### src/rtl/ppu_pkg.sv
// Shared timing constants, VRAM map bases and arbiter state type for the PPU scan controller.
package ppu_pkg;

  localparam int VRAM_AW = 13;

  localparam logic [7:0] H_ACTIVE = 8'd160;
  localparam logic [7:0] H_TOTAL  = 8'd228;
  localparam logic [7:0] V_ACTIVE = 8'd144;
  localparam logic [7:0] V_TOTAL  = 8'd154;
  localparam logic [7:0] H_LAST   = H_TOTAL - 8'd1;
  localparam logic [7:0] V_LAST   = V_TOTAL - 8'd1;
  localparam int         PIPE_LAT = 3;

  localparam logic [VRAM_AW-1:0] TILE_SET_BASE  = 13'h0000;
  localparam logic [VRAM_AW-1:0] SPRITES_BASE   = 13'h1300;
  localparam logic [VRAM_AW-1:0] PAL_SET_BASE   = 13'h1400;
  localparam logic [VRAM_AW-1:0] PAL_MAP_BASE   = 13'h1600;
  localparam logic [VRAM_AW-1:0] TILE_MAP0_BASE = 13'h1800;
  localparam logic [VRAM_AW-1:0] TILE_MAP1_BASE = 13'h1C00;

  typedef enum logic [1:0] {
    IDLE,
    ACCESS,
    DONE
  } arb_state_t;

  function automatic logic in_active(input logic [7:0] h, input logic [7:0] v);
    return (h < H_ACTIVE) && (v < V_ACTIVE);
  endfunction

  // Whether the raster position k cycles ahead of (h,v) lies in the visible region.
  function automatic logic active_ahead(input logic [7:0] h, input logic [7:0] v,
                                        input logic [1:0] k);
    logic [7:0] ha;
    logic [7:0] va;
    ha = h + {6'd0, k};
    va = v;
    if (ha >= H_TOTAL) begin
      ha = ha - H_TOTAL;
      va = (v == V_LAST) ? 8'd0 : v + 8'd1;
    end
    return in_active(ha, va);
  endfunction

endpackage

### src/rtl/ppu_scan_ctrl_if.sv
// CPU-side VRAM request bus: request held with address/data until the one-cycle ack.
interface ppu_scan_ctrl_if;

  logic                        cpu_req;
  logic                        cpu_we;
  logic [ppu_pkg::VRAM_AW-1:0] cpu_addr;
  logic [7:0]                  cpu_wdata;
  logic                        cpu_ack;
  logic [7:0]                  cpu_rdata;

  modport master (
    output cpu_req, cpu_we, cpu_addr, cpu_wdata,
    input  cpu_ack, cpu_rdata
  );

  modport slave (
    input  cpu_req, cpu_we, cpu_addr, cpu_wdata,
    output cpu_ack, cpu_rdata
  );

endinterface

### src/rtl/ppu_raster_timer.sv
// Raster position counters, blanking flags and the fetch-pipeline occupancy shift register.
module ppu_raster_timer
  import ppu_pkg::*;
(
  input  logic       clk,
  input  logic       rst,
  output logic [7:0] h_cnt,
  output logic [7:0] v_cnt,
  output logic       active,
  output logic       hblank,
  output logic       vblank,
  output logic       frame_start,
  output logic       pix_valid,
  output logic       pipe_busy
);

  logic [PIPE_LAT-1:0] act_sr;

  always_ff @(posedge clk) begin
    if (rst) begin
      h_cnt  <= 8'd0;
      v_cnt  <= 8'd0;
      act_sr <= '0;
    end else begin
      act_sr <= {act_sr[PIPE_LAT-2:0], active};
      if (h_cnt == H_LAST) begin
        h_cnt <= 8'd0;
        v_cnt <= (v_cnt == V_LAST) ? 8'd0 : v_cnt + 8'd1;
      end else begin
        h_cnt <= h_cnt + 8'd1;
      end
    end
  end

  // frame_start is held low while reset is asserted even though the counters sit at the origin.
  always_comb begin
    active      = in_active(h_cnt, v_cnt);
    hblank      = (h_cnt >= H_ACTIVE);
    vblank      = (v_cnt >= V_ACTIVE);
    frame_start = !rst && (h_cnt == 8'd0) && (v_cnt == 8'd0);
    pix_valid   = act_sr[PIPE_LAT-1];
    pipe_busy   = |act_sr;
  end

endmodule

### src/rtl/ppu_scan_ctrl.sv
// PPU raster sequencer and VRAM arbiter; CPU gets the VRAM port only in blanking with the pipe drained.
// Optional sticky vblank interrupt when PPU_VBLANK_IRQ_EN is defined.
module ppu_scan_ctrl
  import ppu_pkg::*;
(
  input  logic               clk,
  input  logic               rst,
  ppu_scan_ctrl_if.slave     cpu,
  input  logic [7:0]         scroll_x_in,
  input  logic [7:0]         scroll_y_in,
  output logic [7:0]         x_view,
  output logic [7:0]         y_view,
  output logic [7:0]         x_offset,
  output logic [7:0]         y_offset,
  output logic               hblank,
  output logic               vblank,
  output logic               pix_valid,
  output logic               frame_start,
  output logic               vram_owner,
  output logic               vram_we,
  output logic [VRAM_AW-1:0] vram_addr,
  output logic [7:0]         vram_wdata,
  input  logic [7:0]         vram_rdata
`ifdef PPU_VBLANK_IRQ_EN
  ,
  output logic               vblank_irq,
  input  logic               irq_clr
`endif
);

  logic [7:0] h_cnt;
  logic [7:0] v_cnt;
  logic       active;
  logic       pipe_busy;
  logic       grant_ok;
  logic       frame_last;
  arb_state_t state;
  logic       ack_q;
  logic       rd_q;
  logic [7:0] rdata_q;

  ppu_raster_timer u_timer (
    .clk         (clk),
    .rst         (rst),
    .h_cnt       (h_cnt),
    .v_cnt       (v_cnt),
    .active      (active),
    .hblank      (hblank),
    .vblank      (vblank),
    .frame_start (frame_start),
    .pix_valid   (pix_valid),
    .pipe_busy   (pipe_busy)
  );

  // The grant window must also cover the ACCESS and DONE cycles that follow, hence the lookahead.
  always_comb begin
    x_view     = active ? h_cnt : 8'd0;
    y_view     = v_cnt;
    frame_last = (h_cnt == H_LAST) && (v_cnt == V_LAST);
    grant_ok   = !active && !pipe_busy &&
                 !active_ahead(h_cnt, v_cnt, 2'd1) &&
                 !active_ahead(h_cnt, v_cnt, 2'd2);
  end

  always_ff @(posedge clk) begin
    if (rst) begin
      x_offset <= 8'd0;
      y_offset <= 8'd0;
    end else if (frame_last) begin
      x_offset <= scroll_x_in;
      y_offset <= scroll_y_in;
    end
  end

  always_ff @(posedge clk) begin
    if (rst) begin
      state      <= IDLE;
      vram_owner <= 1'b0;
      vram_we    <= 1'b0;
      vram_addr  <= '0;
      vram_wdata <= 8'd0;
      ack_q      <= 1'b0;
      rd_q       <= 1'b0;
      rdata_q    <= 8'd0;
    end else begin
      vram_owner <= 1'b0;
      vram_we    <= 1'b0;
      vram_addr  <= '0;
      vram_wdata <= 8'd0;
      ack_q      <= 1'b0;
      case (state)
        IDLE: begin
          if (cpu.cpu_req && grant_ok) begin
            state      <= ACCESS;
            vram_owner <= 1'b1;
            vram_we    <= cpu.cpu_we;
            vram_addr  <= cpu.cpu_addr;
            vram_wdata <= cpu.cpu_wdata;
            rd_q       <= !cpu.cpu_we;
          end
        end
        ACCESS: begin
          state <= DONE;
          ack_q <= 1'b1;
        end
        DONE: begin
          state <= IDLE;
          if (rd_q) rdata_q <= vram_rdata;
        end
        default: state <= IDLE;
      endcase
    end
  end

  // VRAM returns read data during DONE, so the ack cycle forwards it directly and rdata_q holds it after.
  assign cpu.cpu_ack   = ack_q;
  assign cpu.cpu_rdata = (ack_q && rd_q) ? vram_rdata : rdata_q;

`ifdef PPU_VBLANK_IRQ_EN
  always_ff @(posedge clk) begin
    if (rst) begin
      vblank_irq <= 1'b0;
    end else if ((h_cnt == 8'd0) && (v_cnt == V_ACTIVE)) begin
      vblank_irq <= 1'b1;
    end else if (irq_clr) begin
      vblank_irq <= 1'b0;
    end
  end
`endif

  owner_outside_active: assert property (@(posedge clk) disable iff (rst)
    vram_owner |-> !(active || pipe_busy));

endmodule

### src/flat_wrapper.sv
// flat-port wrapper written by rule: the top's interface ports become plain ports
module ppu_scan_ctrl_flat import ppu_pkg::*;
  (clk, rst, scroll_x_in, scroll_y_in, x_view, y_view, x_offset, y_offset, hblank, vblank, pix_valid, frame_start, vram_owner, vram_we, vram_addr, vram_wdata, vram_rdata, cpu_cpu_req, cpu_cpu_we, cpu_cpu_addr, cpu_cpu_wdata, cpu_cpu_ack, cpu_cpu_rdata);
  ppu_scan_ctrl_if cpu_i ();
  input  logic clk;
  input  logic rst;
  input  logic [7:0] scroll_x_in;
  input  logic [7:0] scroll_y_in;
  output logic [7:0] x_view;
  output logic [7:0] y_view;
  output logic [7:0] x_offset;
  output logic [7:0] y_offset;
  output logic hblank;
  output logic vblank;
  output logic pix_valid;
  output logic frame_start;
  output logic vram_owner;
  output logic vram_we;
  output logic [VRAM_AW-1:0] vram_addr;
  output logic [7:0] vram_wdata;
  input  logic [7:0] vram_rdata;
  input wire logic [$bits(cpu_i.cpu_req)-1:0] cpu_cpu_req;
  input wire logic [$bits(cpu_i.cpu_we)-1:0] cpu_cpu_we;
  input wire logic [$bits(cpu_i.cpu_addr)-1:0] cpu_cpu_addr;
  input wire logic [$bits(cpu_i.cpu_wdata)-1:0] cpu_cpu_wdata;
  output wire logic [$bits(cpu_i.cpu_ack)-1:0] cpu_cpu_ack;
  output wire logic [$bits(cpu_i.cpu_rdata)-1:0] cpu_cpu_rdata;
  assign cpu_i.cpu_req = cpu_cpu_req;
  assign cpu_i.cpu_we = cpu_cpu_we;
  assign cpu_i.cpu_addr = cpu_cpu_addr;
  assign cpu_i.cpu_wdata = cpu_cpu_wdata;
  assign cpu_cpu_ack = cpu_i.cpu_ack;
  assign cpu_cpu_rdata = cpu_i.cpu_rdata;
  ppu_scan_ctrl u_core (.clk(clk), .rst(rst), .cpu(cpu_i), .scroll_x_in(scroll_x_in), .scroll_y_in(scroll_y_in), .x_view(x_view), .y_view(y_view), .x_offset(x_offset), .y_offset(y_offset), .hblank(hblank), .vblank(vblank), .pix_valid(pix_valid), .frame_start(frame_start), .vram_owner(vram_owner), .vram_we(vram_we), .vram_addr(vram_addr), .vram_wdata(vram_wdata), .vram_rdata(vram_rdata));
endmodule
### config.mk
export PLATFORM = ihp-sg13g2
export DESIGN_NAME = ppu_scan_ctrl_flat
export DESIGN_NICKNAME = d
export VERILOG_FILES = /design/src/rtl/ppu_pkg.sv /design/src/rtl/ppu_scan_ctrl_if.sv /design/src/rtl/ppu_raster_timer.sv /design/src/rtl/ppu_scan_ctrl.sv /design/src/flat_wrapper.sv
export SDC_FILE = /design/constraint.sdc
export NUM_CORES = 1
export LEC_CHECK = 0
export BUFFER_PORTS_ARGS = -buffer_cell sg13g2_buf_4
export CORE_MARGIN = 20
export CORE_UTILIZATION = 45
export DETAILED_ROUTE_END_ITERATION = 6
export GPL_TIMING_DRIVEN = 1
export PLACE_DENSITY = 0.74
export SLEW_MARGIN = 20
export SYNTH_ARGS = -nofsm -noshare
export SYNTH_HDL_FRONTEND = slang
export SYNTH_SLANG_ARGS = --single-unit
### constraint.sdc
create_clock -name clk -period 1.9 [get_ports clk]
set_input_delay 0.38 -clock clk [delete_from_list [all_inputs] [get_ports clk]]
set_output_delay 0.38 -clock clk [all_outputs]
set_load 0.05 [all_outputs]
==> results of run 1 <==
power by group through the flow:
stage	clock (mW)	combinational, mW	sequential [mW]
5_1_grt	1.14	0.133	2.01
3_3_place_gp	0	0.118	2.03
2_1_floorplan	0	0.0472	2.03
3_5_place_dp	0	0.120	2.03
6_report	1.05	0.121	2.01
4_1_cts	1.08	0.120	2.01
layout by cell type (no fill, tap or decap):
| cell | count |
|---|---|
| buf_1 | 14 |
| mux2_1 | 8 |
| and4_1 | 2 |
| nor4_1 | 3 |
| inv_1 | 18 |
| xor2_1 | 8 |
| and2_1 | 34 |
| o21ai_1 | 7 |
| tiehi | 70 |
| buf_8 | 16 |
| nor2b_1 | 2 |
| a21oi_1 | 29 |
| a21o_1 | 1 |
| nor2_2 | 1 |
| nand3_1 | 7 |
| nor4_2 | 1 |
| or4_1 | 1 |
| nand4_1 | 2 |
| nand2b_1 | 1 |
| nor3_1 | 10 |
| dfrbpq_1 | 70 |
| buf_4 | 117 |
| xnor2_1 | 3 |
| nor2_1 | 18 |
| nand2_1 | 58 |
| and3_1 | 5 |
| or2_1 | 4 |
| nand3b_1 | 1 |
| a221oi_1 | 1 |
routing by layer:
layer | part of all wire, % | GRT usage, %
Metal5 | 0 | 0
Metal4 | 1.3 | 0
Metal3 | 43 | 10.8
Metal2 | 56 | 18.4
final cells by class:
cell class | instances | area, sq um
Clock inverter | 10 | 54.4
Tie cell | 70 | 508
Fill cell | 554 | 3580
Inverter | 8 | 43.5
Multi-Input combinational cell | 207 | 1940
Sequential cell | 70 | 3430
Timing Repair Buffer | 130 | 1790
Clock buffer | 17 | 392
per-stage QoR:
| step | hold slack (ns) | power, mW | worst slack (ns) |
|---|---|---|---|
| final | 0.194 | 3.18 | 0.168 |
| after global routing | 0.157 | 3.28 | 0.0564 |
| after CTS | 0.179 | 3.21 | 0.0660 |
| after detailed placement | 0.268 | 2.15 | 0.421 |
| after global placement | 0.268 | 2.15 | 0.461 |
| after floorplan | 0.256 | 2.07 | 0.236 |
cells by family (layout without fill, tap and decap cells):
kind of cell	after synthesis	count (layout)	synth area share, %
muxes	8	8	2.62
other	1	70	0.131
AOI/OAI and AO/OA	38	38	6.38
xor gates and xnor gates	11	11	2.88
buffers and inverters	22	165	3.11
DFF	70	70	61.8
and+or+nand+nor	150	150	23.1
what timing repair did:
item,4_1_cts,5_1_grt
hold buffers,0,0
resized for setup,0,1
setup endpoints to repair,0,8
how the worst max path moves through the flow:
| stage | slack [ns] | from | to |
|---|---|---|---|
| 2_1_floorplan | 0.24 | u_core.u_timer.v_cnt[5] | x_view[0] |
| 3_3_place_gp | 0.46 | u_core.u_timer.v_cnt[1] | u_core.vram_addr[3] |
| 3_5_place_dp | 0.42 | u_core.u_timer.v_cnt[5] | u_core.vram_wdata[1] |
| 4_1_cts | 0.07 | u_core.u_timer.v_cnt[5] | x_view[2] |
| 5_1_grt | 0.06 | u_core.u_timer.v_cnt[5] | x_view[6] |
| 6_report | 0.17 | u_core.u_timer.v_cnt[5] | x_view[0] |
flip-flops by register name, indices dropped and copies added, names as in the netlist, 2 cells and up:
register,count
u_core.vram_addr,13
u_core.rdata_q,8
u_core.u_timer.h_cnt,8
u_core.u_timer.v_cnt,8
u_core.vram_wdata,8
u_core.x_offset,8
u_core.y_offset,8
u_core.u_timer.act_sr,3
u_core.state,2
==> results.yml, run 1 <==
drt:
  wl_per_cell_um: 22.3
  vias_per_cell: 4.89
  dr.pass1.iters: 4
  vias: 2506
  ant_nets: 0
  wl_metal3_um: 4880
  wirelength_um: 11400
  dr.first_iter.drc_count: 135
  route.detailed.drc: 0
  metal2_length_um: 6400
  dr_wl_metal4_um: 154
sta:
  rsz0062_at_grt: "false"
  fin_crit_sh_pct: 91.2
  min_period_ns: 1.73
  tightestPinTransition_ns: 0.327
  setup_tns_ns: 0
  fmax_ghz: 0.577
  fanout_violations: 1
  setup_viol: 0
  timing_hold_violations_final: 0
  fin_skew_ns: 0.00697
  relSlewSlack_pct: 87.0
  finalMaxSlewViolations: 0
worst_setup_path:
  reg2reg_slack_ns: 0.42
  crit_type: "register to primary output"
  cp_data_arrival_time_ns: 1.35
  worstReg2RegEnd: "u_core.vram_addr[3]"
  crit_path_start_kind: "register"
  cp.depth: 6
  reg2reg_from: "u_core.u_timer.v_cnt[5]"
  critPathBufInv: 2
  cp-end-kind: "primary output"
  cp_cell_sequence: "or2_1, o21ai_1, inv_1, nor2_2, and2_1, buf_4"
  cp_slowest_cell: "dfrbpq_1"
  cp_max_fo: 8
  cpPeakStageDelay_ns: 0.22
  worstRegToRegCells: 7
  path_delay_family: "simple AND/OR/NAND/NOR gates"
  critPathRequiredTime_ns: 1.52
power_and_ir_drop:
  clockPowerShare_pct: 33.1
  p_leak_nw: 285
  p_per_area_nw_per_um2: 390
  p_sw_share_pct: 14.7
  irDropWorstVdd_v: 0.00527
  p_comb_share_pct: 3.8
  pwr-share-seq_pct: 63.1
  p_int_mw: 2.72
  switching_power_mw: 0.467
cts:
  cts_num_sinks: 70
  insertion_delay_ns: 0.33
  cts_setup_buffers: 0
  clockRootBuffer: "buf_4"
  htree_levels: 4
  cts_tree: "built"
  cts_buffers: 17
  clk_path_buf_depth: 2
  cts.clk_slew.worst_paths_ns: 0.03
placement:
  io_buffers: 116
  gp_congestion: 0.529
  placed_area_sq_um: 7710
  place_inst: 485
  place_hpwl_um: 9280
status:
  violations: "max-fanout violations"
  status: "finished, violations left"
synthesis:
  synth_ff_type: "dfrbpq_1"
  synth_top_area_share_pct: 61.8
  ys_warn_count: 1
  seq_area_frac_synth_pct: 61.8
  synthTopCellsByCount: "dfrbpq_1, nand2_1, and2_1, a21oi_1, nor2_1"
  ys_ff_latch: 70
  synth.most_common_cell: "dfrbpq_1"
  synth_area_leaders: "dfrbpq_1, nand2_1, and2_1, a21oi_1, mux2_1"
  synth_top_cell_by_area: "dfrbpq_1"
  synth_cell_type_count: 28
  avgSynthCellArea_sq_um: 18.5
  netlist_area_sq_um: 5550
  syn-instance-count: 300
global_routing:
  overflow: 0
  grt_pass1_vias: 2621
  antenna_found_initial: 0
  grt_use_total_pct: 7.09
  grt_max_degree: 17
  grt_first_pass_wirelength_um: 17700
floorplan:
  rows: 28
  dieArea_sq_um: 22800
  start_util_pct: 47.3
  tap_cells: 0
  boundaryPins: 117
  die_x_um: 151
  core_sq_um: 11700
  die_h_um: 151
min_path:
  hp-class: "primary input to register"
  worst_hold_path.endpoint: "u_core.vram_wdata[6]"
  hold_path_depth: 2
  hp-start: "cpu_cpu_wdata[6]"
flow_run:
  drv_cap: 0
finish:
  layout-drive-gt1-share_pct: 26.4
  fin_cells: 512
  final_util_pct: 69.5
  insertedDiodeCount: 0
  final_nets: 553
  syn_to_final_growth_pct: 47.0
  final_area_sq_um: 8160
Power figures use the tool's default switching activity.
==> run 2, diff against run 1 <==
--- a/config.mk
+++ b/config.mk
@@ -5,7 +5,10 @@
 export SDC_FILE = /design/constraint.sdc
 export NUM_CORES = 1
 export LEC_CHECK = 0
+export ABC_AREA = 0
 export BUFFER_PORTS_ARGS = -buffer_cell sg13g2_buf_4
+export CAP_MARGIN = 20
+export CORE_ASPECT_RATIO = 1.5
 export CORE_MARGIN = 20
 export CORE_UTILIZATION = 45
 export DETAILED_ROUTE_END_ITERATION = 6
==> run 2 against run 1 <==
Effect of this change:
- the run still ends with max-fanout violations unresolved
- via count shrank 1.0%
- worst hold slack gained 0.0075 ns
- worst setup slack gained 0.00073 ns
- sequential share of layout area about the same
- wire length down 0.85%
- utilization down 1.1 points
- flip-flop and latch count unchanged
- global-route usage barely moved
==> results.yml, run 2 (synthesis gave the netlist of run 1 again) <==
status:
  status: "finished, violations left"
  violations: "max-fanout violations"
placement:
  place_inst: 486
  place_hpwl_um: 9430
  io_buffers: 116
  dp_worst_setup_slack_ns: 0.424
  gp_congestion: 0.560
  placed_area_sq_um: 7710
sta:
  fanout_violations: 1
  finalMaxSlewViolations: 0
  setup_tns_ns: 0
  setup_viol: 0
  fmax_ghz: 0.578
  relSlewSlack_pct: 87.5
  min_period_ns: 1.73
  fin_crit_sh_pct: 91.1
  rsz0062_at_grt: "false"
  fin_skew_ns: 0.00355
  timing_hold_violations_final: 0
  tightestPinTransition_ns: 0.314
  setup_ws_ns: 0.169
cts:
  cts_buffers: 17
  clockRootBuffer: "buf_4"
  cts.clk_slew.worst_paths_ns: 0.03
  cts_setup_buffers: 0
  clk_path_buf_depth: 2
  cts_num_sinks: 70
  htree_levels: 4
  insertion_delay_ns: 0.32
  cts_hold_buf: 0
  cts_tree: "built"
drt:
  wl_per_cell_um: 22.1
  vias: 2480
  ant_nets: 0
  wirelength_um: 11300
  dr.first_iter.drc_count: 126
  route.detailed.drc: 0
  vias_per_cell: 4.83
  dr.pass1.iters: 4
global_routing:
  grt_pass1_vias: 2570
  antenna_found_initial: 0
  grt_max_degree: 17
  grt_first_pass_wirelength_um: 17800
  overflow: 0
  grt_use_total_pct: 7.09
worst_setup_path:
  worstRegToRegCells: 7
  cp_data_arrival_time_ns: 1.35
  cp-end-kind: "primary output"
  crit_path_start_kind: "register"
  critPathRequiredTime_ns: 1.52
  reg2reg_slack_ns: 0.43
  worstReg2RegEnd: "u_core.vram_addr[7]"
  crit_end: "x_view[6]"
  cp-startpoint: "u_core.u_timer.v_cnt[5]"
  crit_type: "register to primary output"
  cp_max_fo: 8
  reg2reg_from: "u_core.u_timer.v_cnt[5]"
finish:
  seq_area_sq_um: 3430
  multiInputGateArea_sq_um: 1940
  nFillCells: 597
  layout-drive-gt1-share_pct: 26.3
  syn_to_final_growth_pct: 47.1
  largest_register: "u_core.vram_addr"
  layout.cells.most_common: "buf_4"
  largest_register_ffs: 13
  fin_cells: 513
  final_cell_mix: "buf_4, dfrbpq_1, tiehi"
  final_area_sq_um: 8160
  insertedDiodeCount: 0
  final_nets: 554
power_and_ir_drop:
  p_leak_nw: 292
  irDropWorstVdd_v: 0.00484
  p_per_area_nw_per_um2: 388
floorplan:
  rows: 35
  die_h_um: 176
  boundaryPins: 117
  core_sq_um: 11900
  die_x_um: 131
  start_util_pct: 46.5
  tap_cells: 0
  dieArea_sq_um: 23000
flow_run:
  drv_cap: 0
min_path:
  hold_path_depth: 2
  hp-class: "primary input to register"
  hp-start: "cpu_cpu_wdata[3]"
-- run 2: through the flow --
step / hold slack, ns / utilization (%) / total power [mW]
after floorplan: 0.256 / - / 2.07
after global placement: 0.261 / 64.6 / 2.15
after detailed placement: 0.266 / 64.6 / 2.15
after CTS: 0.180 / 68.3 / 3.19
after global routing: 0.166 / 68.4 / 3.26
final: 0.201 / 68.4 / 3.17
-- run 2: layout make-up --
class | instances | share of cell area, %
clock buffers | 17 | 4.80
tie cells | 70 | 6.22
repair buffers | 131 | 22.0
multi-input cells | 207 | 23.8
clock inverters | 10 | 0.667
flip-flops and latches | 70 | 42.0
inverters | 8 | 0.533
-- run 2: repair_timing --
action / CTS / global route
hold endpoints to repair: 0 / 0
resized for setup: 0 / 1
endpoints found under the setup margin: 0 / 8
-- run 2: layer usage --
layer   track usage, %  wire length [um]  share of wire [%]  vias to the layer above
Metal5               0                 0                  0                        -
Metal2            19.9              6840                 60                     1068
Metal4               0                78               0.69                        0
Metal1               -                 -                  -                     1395
Metal3            9.88              4420                 39                       17
-- run 2: power breakdown --
part | internal, mW | total, mW | switching [mW]
clock network | 0.648 | 1.04 | 0.391
logic | 0.0656 | 0.122 | 0.0562
registers | 2.00 | 2.01 | 0.00687
-- run 2: worst min-delay path by stage --
stage / to / slack [ns]
final: u_core.vram_wdata[3] / 0.20
after global routing: u_core.vram_wdata[4] / 0.17
after CTS: u_core.vram_wdata[4] / 0.18
after detailed placement: u_core.u_timer.act_sr[1] / 0.27
after global placement: u_core.u_timer.act_sr[2] / 0.26
after floorplan: u_core.u_timer.act_sr[2] / 0.26
-- run 2: critical path, cell delays in order, from the launching register on --
cell and delay [ns]:
dfrbpq_1 0.21, or2_1 0.17, o21ai_1 0.14, inv_1 0.11
nor2_2 0.14, and2_1 0.13, buf_4 0.13
